## config.mk

```make
export PLATFORM = ihp-sg13g2
export DESIGN_NAME = arith_unit_pipe
export DESIGN_NICKNAME = d
export VERILOG_FILES = /design/src/rtl/arith_unit_pipe.sv
export SDC_FILE = /design/constraint.sdc
export NUM_CORES = 1
export LEC_CHECK = 0
export BUFFER_PORTS_ARGS = -buffer_cell sg13g2_buf_2
export CORE_MARGIN = 20
export CORE_UTILIZATION = 48
export DETAILED_ROUTE_END_ITERATION = 8
export PLACE_DENSITY = 0.88
export SLEW_MARGIN = 20
export SYNTH_ARGS = -nofsm -noshare
export SYNTH_HDL_FRONTEND = slang
export SYNTH_SLANG_ARGS = --single-unit
```

## constraint.sdc

```tcl
create_clock -name clk -period 0.9 [get_ports clk]
set_input_delay 0 -clock clk [delete_from_list [all_inputs] [get_ports clk]]
set_output_delay 0 -clock clk [all_outputs]
set_load 0.02 [all_outputs]
```

## src/rtl/arith_unit_pipe.sv

```systemverilog
`default_nettype none
// ============================================================================
// Module      : arith_unit_pipe
// Description : Two-stage valid/ready adder D = A + Y + cin with Y in
//               {B, ~B, 0, all-ones}, status flags and an accumulator that
//               can feed operand A and capture results. Define ARITH_SAT_EN
//               to clamp signed overflow to the nearest signed extreme.
// Revision    : 1.0 - initial release
// ============================================================================
module arith_unit_pipe #(
  parameter int WIDTH = 4
) (
  input  logic             clk,
  input  logic             rst,
  input  logic             in_valid,
  output logic             in_ready,
  input  logic [WIDTH-1:0] in_a,
  input  logic [WIDTH-1:0] in_b,
  input  logic [1:0]       in_s,
  input  logic             in_cin,
  input  logic             in_use_acc,
  input  logic             in_acc_wr,
  output logic             out_valid,
  input  logic             out_ready,
  output logic [WIDTH-1:0] out_d,
  output logic             out_cout,
  output logic             out_zero,
  output logic             out_neg,
  output logic             out_ovf,
  output logic [WIDTH-1:0] acc_q
);

  localparam int c_msb = WIDTH - 1;

  // Stage 1: captured operands
  logic             r_s1_valid;
  logic [WIDTH-1:0] r_s1_a;
  logic [WIDTH-1:0] r_s1_y;
  logic             r_s1_cin;
  logic             r_s1_acc_wr;

  // Stage 2: registered result and flags
  logic             r_s2_valid;
  logic [WIDTH-1:0] r_s2_d;
  logic             r_s2_cout;
  logic             r_s2_zero;
  logic             r_s2_neg;
  logic             r_s2_ovf;
  logic             r_s2_acc_wr;

  logic [WIDTH-1:0] r_acc;

  logic             w_in_fire;
  logic             w_out_fire;
  logic             w_s2_load;
  logic             w_interlock;
  logic [WIDTH-1:0] w_a;
  logic [WIDTH-1:0] w_y;
  logic [WIDTH:0]   w_sum;
  logic             w_c_into_msb;
  logic             w_ovf;
  logic [WIDTH-1:0] w_d;

  // An acc-sourced operand must wait until every pending accumulator write
  // has left the pipeline, otherwise it would read a stale value.
  assign w_interlock = in_use_acc &&
                       ((r_s1_valid && r_s1_acc_wr) || (r_s2_valid && r_s2_acc_wr));

  assign w_out_fire = r_s2_valid && out_ready;
  assign w_s2_load  = r_s1_valid && (!r_s2_valid || out_ready);
  assign in_ready   = (!r_s1_valid || w_s2_load) && !w_interlock;
  assign w_in_fire  = in_valid && in_ready;

  assign w_a = in_use_acc ? r_acc : in_a;

  always_comb begin
    w_y = in_b;
    case (in_s)
      2'b00:   w_y = in_b;
      2'b01:   w_y = ~in_b;
      2'b10:   w_y = '0;
      default: w_y = '1;
    endcase
  end

  assign w_sum = {1'b0, r_s1_a} + {1'b0, r_s1_y} + {{WIDTH{1'b0}}, r_s1_cin};

  // Carry into the MSB is recovered from the MSB sum bit and its operands.
  assign w_c_into_msb = r_s1_a[c_msb] ^ r_s1_y[c_msb] ^ w_sum[c_msb];
  assign w_ovf        = w_c_into_msb ^ w_sum[WIDTH];

`ifdef ARITH_SAT_EN
  always_comb begin
    w_d = w_sum[WIDTH-1:0];
    if (w_ovf) begin
      w_d = r_s1_a[c_msb] ? {1'b1, {(WIDTH-1){1'b0}}} : {1'b0, {(WIDTH-1){1'b1}}};
    end
  end
`else
  assign w_d = w_sum[WIDTH-1:0];
`endif

  always_ff @(posedge clk or posedge rst) begin
    if (rst) begin
      r_s1_valid  <= 1'b0;
      r_s1_a      <= '0;
      r_s1_y      <= '0;
      r_s1_cin    <= 1'b0;
      r_s1_acc_wr <= 1'b0;
    end else begin
      if (w_in_fire) begin
        r_s1_valid  <= 1'b1;
        r_s1_a      <= w_a;
        r_s1_y      <= w_y;
        r_s1_cin    <= in_cin;
        r_s1_acc_wr <= in_acc_wr;
      end else if (w_s2_load) begin
        r_s1_valid  <= 1'b0;
      end
    end
  end

  always_ff @(posedge clk or posedge rst) begin
    if (rst) begin
      r_s2_valid  <= 1'b0;
      r_s2_d      <= '0;
      r_s2_cout   <= 1'b0;
      r_s2_zero   <= 1'b0;
      r_s2_neg    <= 1'b0;
      r_s2_ovf    <= 1'b0;
      r_s2_acc_wr <= 1'b0;
    end else begin
      if (w_s2_load) begin
        r_s2_valid  <= 1'b1;
        r_s2_d      <= w_d;
        r_s2_cout   <= w_sum[WIDTH];
        r_s2_zero   <= (w_d == '0);
        r_s2_neg    <= w_d[c_msb];
        r_s2_ovf    <= w_ovf;
        r_s2_acc_wr <= r_s1_acc_wr;
      end else if (w_out_fire) begin
        r_s2_valid  <= 1'b0;
      end
    end
  end

  always_ff @(posedge clk or posedge rst) begin
    if (rst) begin
      r_acc <= '0;
    end else if (w_out_fire && r_s2_acc_wr) begin
      r_acc <= r_s2_d;
    end
  end

  assign out_valid = r_s2_valid;
  assign out_d     = r_s2_d;
  assign out_cout  = r_s2_cout;
  assign out_zero  = r_s2_zero;
  assign out_neg   = r_s2_neg;
  assign out_ovf   = r_s2_ovf;
  assign acc_q     = r_acc;

endmodule
`default_nettype wire

```

* Word level (Yosys, flattened, before mapping) *
Index checks and enable logic that the tools add are counted.

storage, ports and cells
  word-level logic and storage cells = 45
  register bits = 25

operators by class
  $add $sub $neg = 2
  multiplexer cells = 6
  reductions and logical operators = 18
  bitwise gates (word level) = 4
  equal/unequal tests = 2

operator list
  kind                count
  $pmux 4 s3          1
  $logic_and 1x1->1   8
  $add 4x4->5         1
  $add 5x1->5         1
  $logic_not 4->1     1
  $mux 1              4
  $mux 4              1
  $not 4->4           1
  $reduce_bool 2->1   2
  $logic_not 1->1     3
  $logic_or 1x1->1    3
  $xor 1x1->1         3
  $eq 2x1->1 const B  1
  $eq 2x2->1 const B  1
  $logic_not 2->1     1

* Logic depth before layout (Yosys ltp) *
Gate-level depths: netlist of the first run.

  word-level depth = 7
  mapped depth = 6
  gate-level depth less buffers = 5

* Worst setup path after synthesis of the first run *
Ideal clock, no wire load.

  kind = register to register
  start = register r_s1_y[0]
  end = register r_s2_d[3], in the netlist out_d[3]
  buffers on the path = 0
  path slack = -0.024 ns
  clock period less this slack = 0.924 ns
  setup time = 0.122 ns
  stages on the path, launching flop included = 6
  data arrival time = 0.801 ns
  cells stage by stage = dfrbpq_1 a21oi_2 or3_1 a22oi_1 xnor2_1 o21ai_1

on the way
  cells in the longest elaborated chain, start to end = 2

ends and longest elaborated chain
  what                    line  RTL
  start, declared         38    logic [WIDTH-1:0] r_s1_y;
  start signal, assigned  114   r_s1_y <= w_y;
  $add 4x4->5             86    assign w_sum = {1'b0, r_s1_a} + {1'b0, r_s1_y} + {{WIDTH{1'b0}}, r_s1_cin};
  $add 5x1->5             86
  end signal, assigned    135   r_s2_d <= w_d;
  end, declared           44    logic [WIDTH-1:0] r_s2_d;

No other way between the ends.
A chain may end at the register's enable or synchronous reset.

* Worst setup path in the final report of the first run *
  start = register r_s1_a[0]
  end = register r_s2_cout, in the netlist out_cout

on the way
  cells in the longest elaborated chain, start to end = 2

ends and longest elaborated chain
  what                    line  RTL
  start, declared         37    logic [WIDTH-1:0] r_s1_a;
  start signal, assigned  113   r_s1_a <= w_a;
  $add 4x4->5             86
  $add 5x1->5             86
  end signal, assigned    136   r_s2_cout <= w_sum[WIDTH];
  end, declared           45    logic r_s2_cout;

No other way between the ends.

==> impl_metrics.csv, run 1 <==
group,metric,value,unit
run_status,status,"finished with violations",
run_status,violations,"negative setup slack",
floorplanning,io-pin-count,31,
setup_path,worstPathArrival,1070,ps
setup_path,crit_path_end,"out_cout$_DFFE_PP0P_",
route,drt_iter0_markers,87,
sta,rsz0062_at_grt,"yes",
setup_path,rr_startpoint,"r_s1_a[0]$_DFFE_PP0P_",
setup_path,r2r_slack,-80,ps
global_routing,grt.overflow.total,0,
floorplanning,die-area,11700,µm²
sta,drv_fanout,0,
setup_path,startpoint_type,"flip-flop",
setup_path,crit_fanout,5,
sta,fin_crit,983,ps
sta,worst_slack,-83.3,ps
floorplanning,core,4380,µm²
min_path,hp-class,"in2reg",
floorplanning,die_w,108,µm
global_routing,grt_pass1_vias,1091,
power_and_ir_drop,cellLeakagePower,111,nW
placed_design,place_congestion,0.543,
cells_and_area,syn_to_final_growth,31.8,%
cts,numClockSinks,24,
global_routing,grt_pass1_wl,7190,µm
synthesis,ys_seq_elements,24,
cells_and_area,drive_gt1_frac,0.261,
placed_design,portBuffers,30,
setup_path,crit_path_end_kind,"flip-flop",
cts,path_clk_slew,80,ps
sta,final-hold-violation-count,0,
route,wirelength,4600,µm
setup_path,reg2reg_depth,6,
cells_and_area,final_cell_mix,"buf_2, buf_1, mux2_1, dfrbpq_1",
sta,max_freq,1.02,GHz
cells_and_area,diodes,0,
global_routing,grt_max_degree,9,
sta,skew,11.6,ps
cts,root_buffer,"buf_2",
route,antenna_left,0,
route,route.detailed.drc,0,
run,cap_violations,0,
synthesis,syn_avg_cell_area,19.7,µm²
sta,slew_headroom,0.922,
floorplanning,taps,0,
cts,clk_latency,210,ps
placed_design,dpl_cell_area,2710,µm²
global_routing,antenna_found_initial,0,
sta,finalSetupTns,-717,ps
cells_and_area,nFillCells,209,
route,first_pass_iters,4,
power_and_ir_drop,power.density,1650,nW/µm²
setup_path,cp_data_required_time,990,ps
cts,cts_tree,"built",
sta,min_period_over_period,1.09,
synthesis,yosys_warnings,1,
route,vias_per_cell,5.84,
setup_path,r2r-end,"out_cout$_DFFE_PP0P_",
sta,slew_viol_final,0,
route,wire_per_inst,24.5,µm
setup_path,crit_path_start,"r_s1_a[0]$_DFFE_PP0P_",
placed_design,hpwl,3540,µm
synthesis,yosys.cell_types.count,21,
sta,setup_viol_count_final,15,
setup_path,critPathKind,"reg2reg",
cells_and_area,nNetsFinal,204,
power_and_ir_drop,power.total,4.87,mW
global_routing,grt_use_total,0.0551,
floorplanning,rows,17,
cts,h-tree-depth,2,
cts,clockBufferDepth,2,
power_and_ir_drop,ir_drop,24.7,mV
synthesis,netlist_area,2240,µm²
synthesis,syn_inst,114,
route,via_count,1097,
synthesis,synth_seq_area_share,0.524,
cts,cts_buffers,5,
sta,worst_pin_slew,194,ps
floorplanning,initial_core_util,0.512,
cells_and_area,layout_commonest_cell,"buf_2",
synthesis,synth_nets,131,
floorplanning,dieHeight,108,µm
cells_and_area,stdcell_area,2960,µm²
critical path, cell delays in order (launching register included):
cell	delay [ps]
dfrbpq_2	220
o21ai_1	110
a21o_1	130
a22oi_1	170
buf_1	120
nor2b_1	40
nor3_1	80
stage by stage:
stage | worst slack, ps | hold WS (ps) | utilization | cells
global placement | 12.2 | 192 | 0.618 | 170
detailed placement | -49.1 | 194 | 0.618 | 170
floorplan | 17.4 | 131 | - | 114
CTS | -48.3 | 71.4 | 0.651 | 185
finish | -83.3 | 72.7 | 0.675 | 188
global route | -137 | 71.8 | 0.675 | 188
synth_stat cells:
master	count	area, µm²
nand2_1	7	50.8
buf_4	2	29.0
buf_1	1	7.26
xor2_1	4	58.1
a21oi_1	5	45.4
mux2_1	20	363
a21o_1	2	25.4
nand2b_1	6	54.4
a22oi_1	5	54.2
or3_1	2	25.4
xnor2_1	8	116
and2_1	1	9.07
nor2b_1	1	9.07
nor2_1	4	29.0
dfrbpq_1	24	1180
inv_1	4	21.8
nand4_1	1	10.9
nor3_1	3	27.2
a21oi_2	1	14.5
o21ai_1	8	72.6
nand3_1	5	45.4
flip-flops by register name (all words and copies together), names as in the netlist:
name         flops
out_cout         1
out_zero         1
r_s1_acc_wr      1
r_s1_a           4
r_s2_acc_wr      1
r_s1_valid       1
out_valid        1
acc_q            4
out_d            4
r_s1_y           4
r_s1_cin         1
out_ovf          1
worst min-delay path by stage:
| stage | end | startpoint | slack [ps] | cells past startpoint |
|---|---|---|---|---|
| floorplan | r_s1_acc_wr$_DFFE_PP0P_ | in_acc_wr | 130 | 1 |
| global placement | r_s1_cin$_DFFE_PP0P_ | in_cin | 190 | 2 |
| detailed placement | r_s1_cin$_DFFE_PP0P_ | in_cin | 190 | 2 |
| CTS | r_s1_y[2]$_DFFE_PP0P_ | in_b[2] | 70 | 4 |
| global route | r_s1_y[2]$_DFFE_PP0P_ | in_b[2] | 70 | 4 |
| finish | r_s1_y[2]$_DFFE_PP0P_ | in_b[2] | 70 | 4 |
layer usage:
metal | vias to the layer above | wire [µm] | track usage | share of wire
Metal1 | 565 | - | - | -
Metal2 | 497 | 2540 | 0.149 | 0.55
Metal3 | 35 | 1900 | 0.0795 | 0.41
Metal4 | 0 | 149 | 0.00162 | 0.032
Metal5 | - | 0 | 0 | 0
repair_timing:
| action | in CTS | in global routing |
|---|---|---|
| pin swaps | 10 | 5 |
| setup buffers | 5 | 3 |
| hold buffers | 2 | 0 |
| gates cloned | 0 | 0 |
| resized for setup | 4 | 6 |
| endpoints found under the setup margin | 14 | 19 |
| endpoints found under the hold margin | 2 | 0 |
logic make-up (layout without fill, tap and decap cells):
logic type	count (synthesis)	after routing	share of synthesized area
flip-flops	24	24	0.524
XOR/XNOR	12	12	0.0776
buffers and inverters	7	81	0.0259
AND/OR/NAND/NOR	30	30	0.116
AO/OA/AOI/OAI	21	21	0.0945
multiplexers	20	20	0.162
where the power goes:
part / switching, mW / internal, mW / total (mW)
Sequential: 0.277 / 2.12 / 2.40
Clock: 0.228 / 0.148 / 0.377
Combinational: 0.985 / 1.11 / 2.09
final cells by class:
class / instances / area [µm²] / area share
clock buffers: 8 / 67.1 / 0.0227
inverters: 4 / 21.8 / 0.00736
multi-input cells: 83 / 1010 / 0.342
flip-flops and latches: 24 / 1190 / 0.401
repair buffers: 69 / 671 / 0.227
(Power assumes the default switching activity.)
==> run 2: changes to the inputs <==
- CTS_BUF_LIST: unset -> sg13g2_buf_8
==> run 2 against run 1 <==
Against the previous run: the run still ends with negative setup slack unresolved; sequential cell count unchanged; critical path depth unchanged; die area unchanged; setup slack improved by 37 ps; cell area increased by 0.55%; register-to-register slack improved by 40 ps; global-route usage decreased by 0.12 points; critical path type unchanged.
==> impl_metrics.csv, run 2 (synthesis gave the netlist of run 1 again) <==
group,metric,value,unit
run_status,status,"finished with violations",
run_status,violations,"negative setup slack",
sta,worst_pin_slew,199,ps
route,vias_per_cell,5.86,
min_path,min-delay-start,"in_cin",
cts,clockBufferDepth,2,
setup_path,r2r-end,"r_s1_acc_wr$_DFFE_PP0P_",
power_and_ir_drop,cellLeakagePower,110,nW
setup_path,reg2reg_depth,6,
cells_and_area,diodes,0,
cells_and_area,final_cell_mix,"buf_2, buf_1, mux2_1, dfrbpq_1",
sta,worst_slack,-46.4,ps
power_and_ir_drop,pwr-share-seq,0.470,
power_and_ir_drop,power.clock.fraction,0.132,
placed_design,pre_cts_slack,-49.1,ps
placed_design,dpl_cell_area,2710,µm²
cts,path_clk_slew,30,ps
power_and_ir_drop,p_sw_frac,0.299,
setup_path,startpoint_type,"flip-flop",
route,first_pass_iters,4,
setup_path,r2r_slack,-50,ps
cells_and_area,multi_input_area,1020,µm²
sta,max_freq,1.06,GHz
floorplanning,die-area,11700,µm²
cts,cts_tree,"built",
setup_path,rr_startpoint,"r_s2_acc_wr$_DFFE_PP0P_",
sta,skew,2.18,ps
route,wire_per_inst,25.0,µm
floorplanning,rows,17,
cts,numClockSinks,24,
power_and_ir_drop,switchingPower,1.54,mW
placed_design,portBuffers,30,
setup_path,crit_path_end_kind,"flip-flop",
power_and_ir_drop,power.share.combinational,0.398,
setup_path,critPathTopFamily,"buffers and inverters",
sta,fin_crit,946,ps
setup_path,cp.depth,6,
route,wirelength,4680,µm
cells_and_area,layout_commonest_cell,"buf_2",
cts,clk_latency,140,ps
route,antenna_left,0,
route,via_count,1096,
setup_path,crit_fanout,3,
placed_design,place_congestion,0.543,
floorplanning,io-pin-count,31,
sta,rsz0062_at_grt,"yes",
global_routing,grt_use_total,0.0539,
setup_path,critPathKind,"reg2reg",
floorplanning,taps,0,
sta,slew_headroom,0.921,
global_routing,grt_max_degree,9,
global_routing,grt.overflow.total,0,
power_and_ir_drop,p_int,3.61,mW
cts,cts_buffers,5,
cells_and_area,final_core_util,0.679,
setup_path,crit_path_end,"r_s1_acc_wr$_DFFE_PP0P_",
floorplanning,dieHeight,108,µm
route,route.detailed.drc,0,
setup_path,max_stage_delay,190,ps
cells_and_area,syn_to_final_growth,32.5,%
sta,slew_viol_final,0,
power_and_ir_drop,ir_drop,17.1,mV
global_routing,antenna_found_initial,0,
sta,drv_fanout,0,
route,drt_iter0_markers,97,
min_path,hp-class,"in2reg",
setup_path,cp_slowest_cell,"dfrbpq_2",
run,cap_violations,0,
sta,final-hold-violation-count,0,
sta,min_period_over_period,1.05,
sta,setup_viol_count_final,14,
floorplanning,initial_core_util,0.512,
global_routing,grt_pass1_wl,7080,µm
setup_path,worst-path-buf-inv,2,
cells_and_area,nFillCells,210,
cts,root_buffer,"buf_8",
floorplanning,core,4380,µm²
cells_and_area,drive_gt1_frac,0.262,
global_routing,grt_pass1_vias,1066,
setup_path,path_cells,"a22oi_1, nand2b_1, nand3_1, buf_4, buf_1, mux2_1",
power_and_ir_drop,power.density,1730,nW/µm²
placed_design,hpwl,3540,µm
setup_path,crit_path_start,"r_s2_acc_wr$_DFFE_PP0P_",
cells_and_area,stdcell_area,2970,µm²
cells_and_area,nNetsFinal,203,
cts,h-tree-depth,2,
setup_path,worstPathArrival,970,ps
floorplanning,die_w,108,µm
setup_path,cp_data_required_time,920,ps
cells_and_area,register_area,1190,µm²
## run 2: cell types whose count changed in the layout (fill, tap and decap cells not counted)
cell,before,now
inv_1,4,7
a21oi_2,1,2
buf_8,3,6
dlygate4sd3_1,2,0
buf_1,33,32
a21oi_1,5,4
buf_2,37,33
## run 2: metrics by stage
step | TNS, ps | power [mW] | hold slack, ps | std cells
finish | -416 | 5.15 | 51.6 | 187
global route | -1030 | 5.43 | 57.0 | 187
CTS | -464 | 5.00 | 45.0 | 181
detailed placement | -436 | 4.27 | 194 | 170
global placement | 0 | 4.15 | 192 | 170
floorplan | 0 | 3.55 | 131 | 114
## run 2: layout make-up
type	count	area share
Inverter	4	0.00732
Clock inverter	3	0.00549
Clock buffer	5	0.0397
Timing Repair Buffer	68	0.207
Sequential cell	24	0.399
Multi-Input combinational cell	83	0.342
## run 2: worst min path at each step
stage | end | cells past startpoint | slack [ps]
floorplan | r_s1_acc_wr$_DFFE_PP0P_ | 1 | 130
global placement | r_s1_cin$_DFFE_PP0P_ | 2 | 190
detailed placement | r_s1_cin$_DFFE_PP0P_ | 2 | 190
CTS | r_s1_cin$_DFFE_PP0P_ | 2 | 40
global route | r_s1_cin$_DFFE_PP0P_ | 2 | 60
finish | r_s1_cin$_DFFE_PP0P_ | 2 | 50
## run 2: power by group through the flow
stage / sequential, mW / clock (mW) / combinational [mW]
final: 2.42 / 0.681 / 2.05
after global routing: 2.47 / 0.729 / 2.23
after CTS: 2.40 / 0.689 / 1.91
after detailed placement: 2.40 / 0 / 1.87
after global placement: 2.36 / 0 / 1.79
after floorplan: 2.51 / 0 / 1.04
## run 2: worst register-to-register path, stage delays in order (launching register included)
cell,delay [ps]
dfrbpq_2,190
a22oi_1,80
nand2b_1,120
nand3_1,70
buf_4,120
buf_1,90
mux2_1,160
## run 2: per-layer routing
layer   GRT usage  wire [µm]  part of all wire  up-vias
Metal1          -          -                 -      569
Metal2      0.145       2590              0.55      490
Metal3     0.0795       1910              0.41       37
Metal4          0        179             0.038        0
Metal5          0          0                 0        -
## run 2: timing repair
item	CTS	global route
hold buffers	0	0
gates cloned	0	0
pin swaps	9	6
setup endpoints to repair	14	15
setup buffers	3	6
resized for setup	3	5
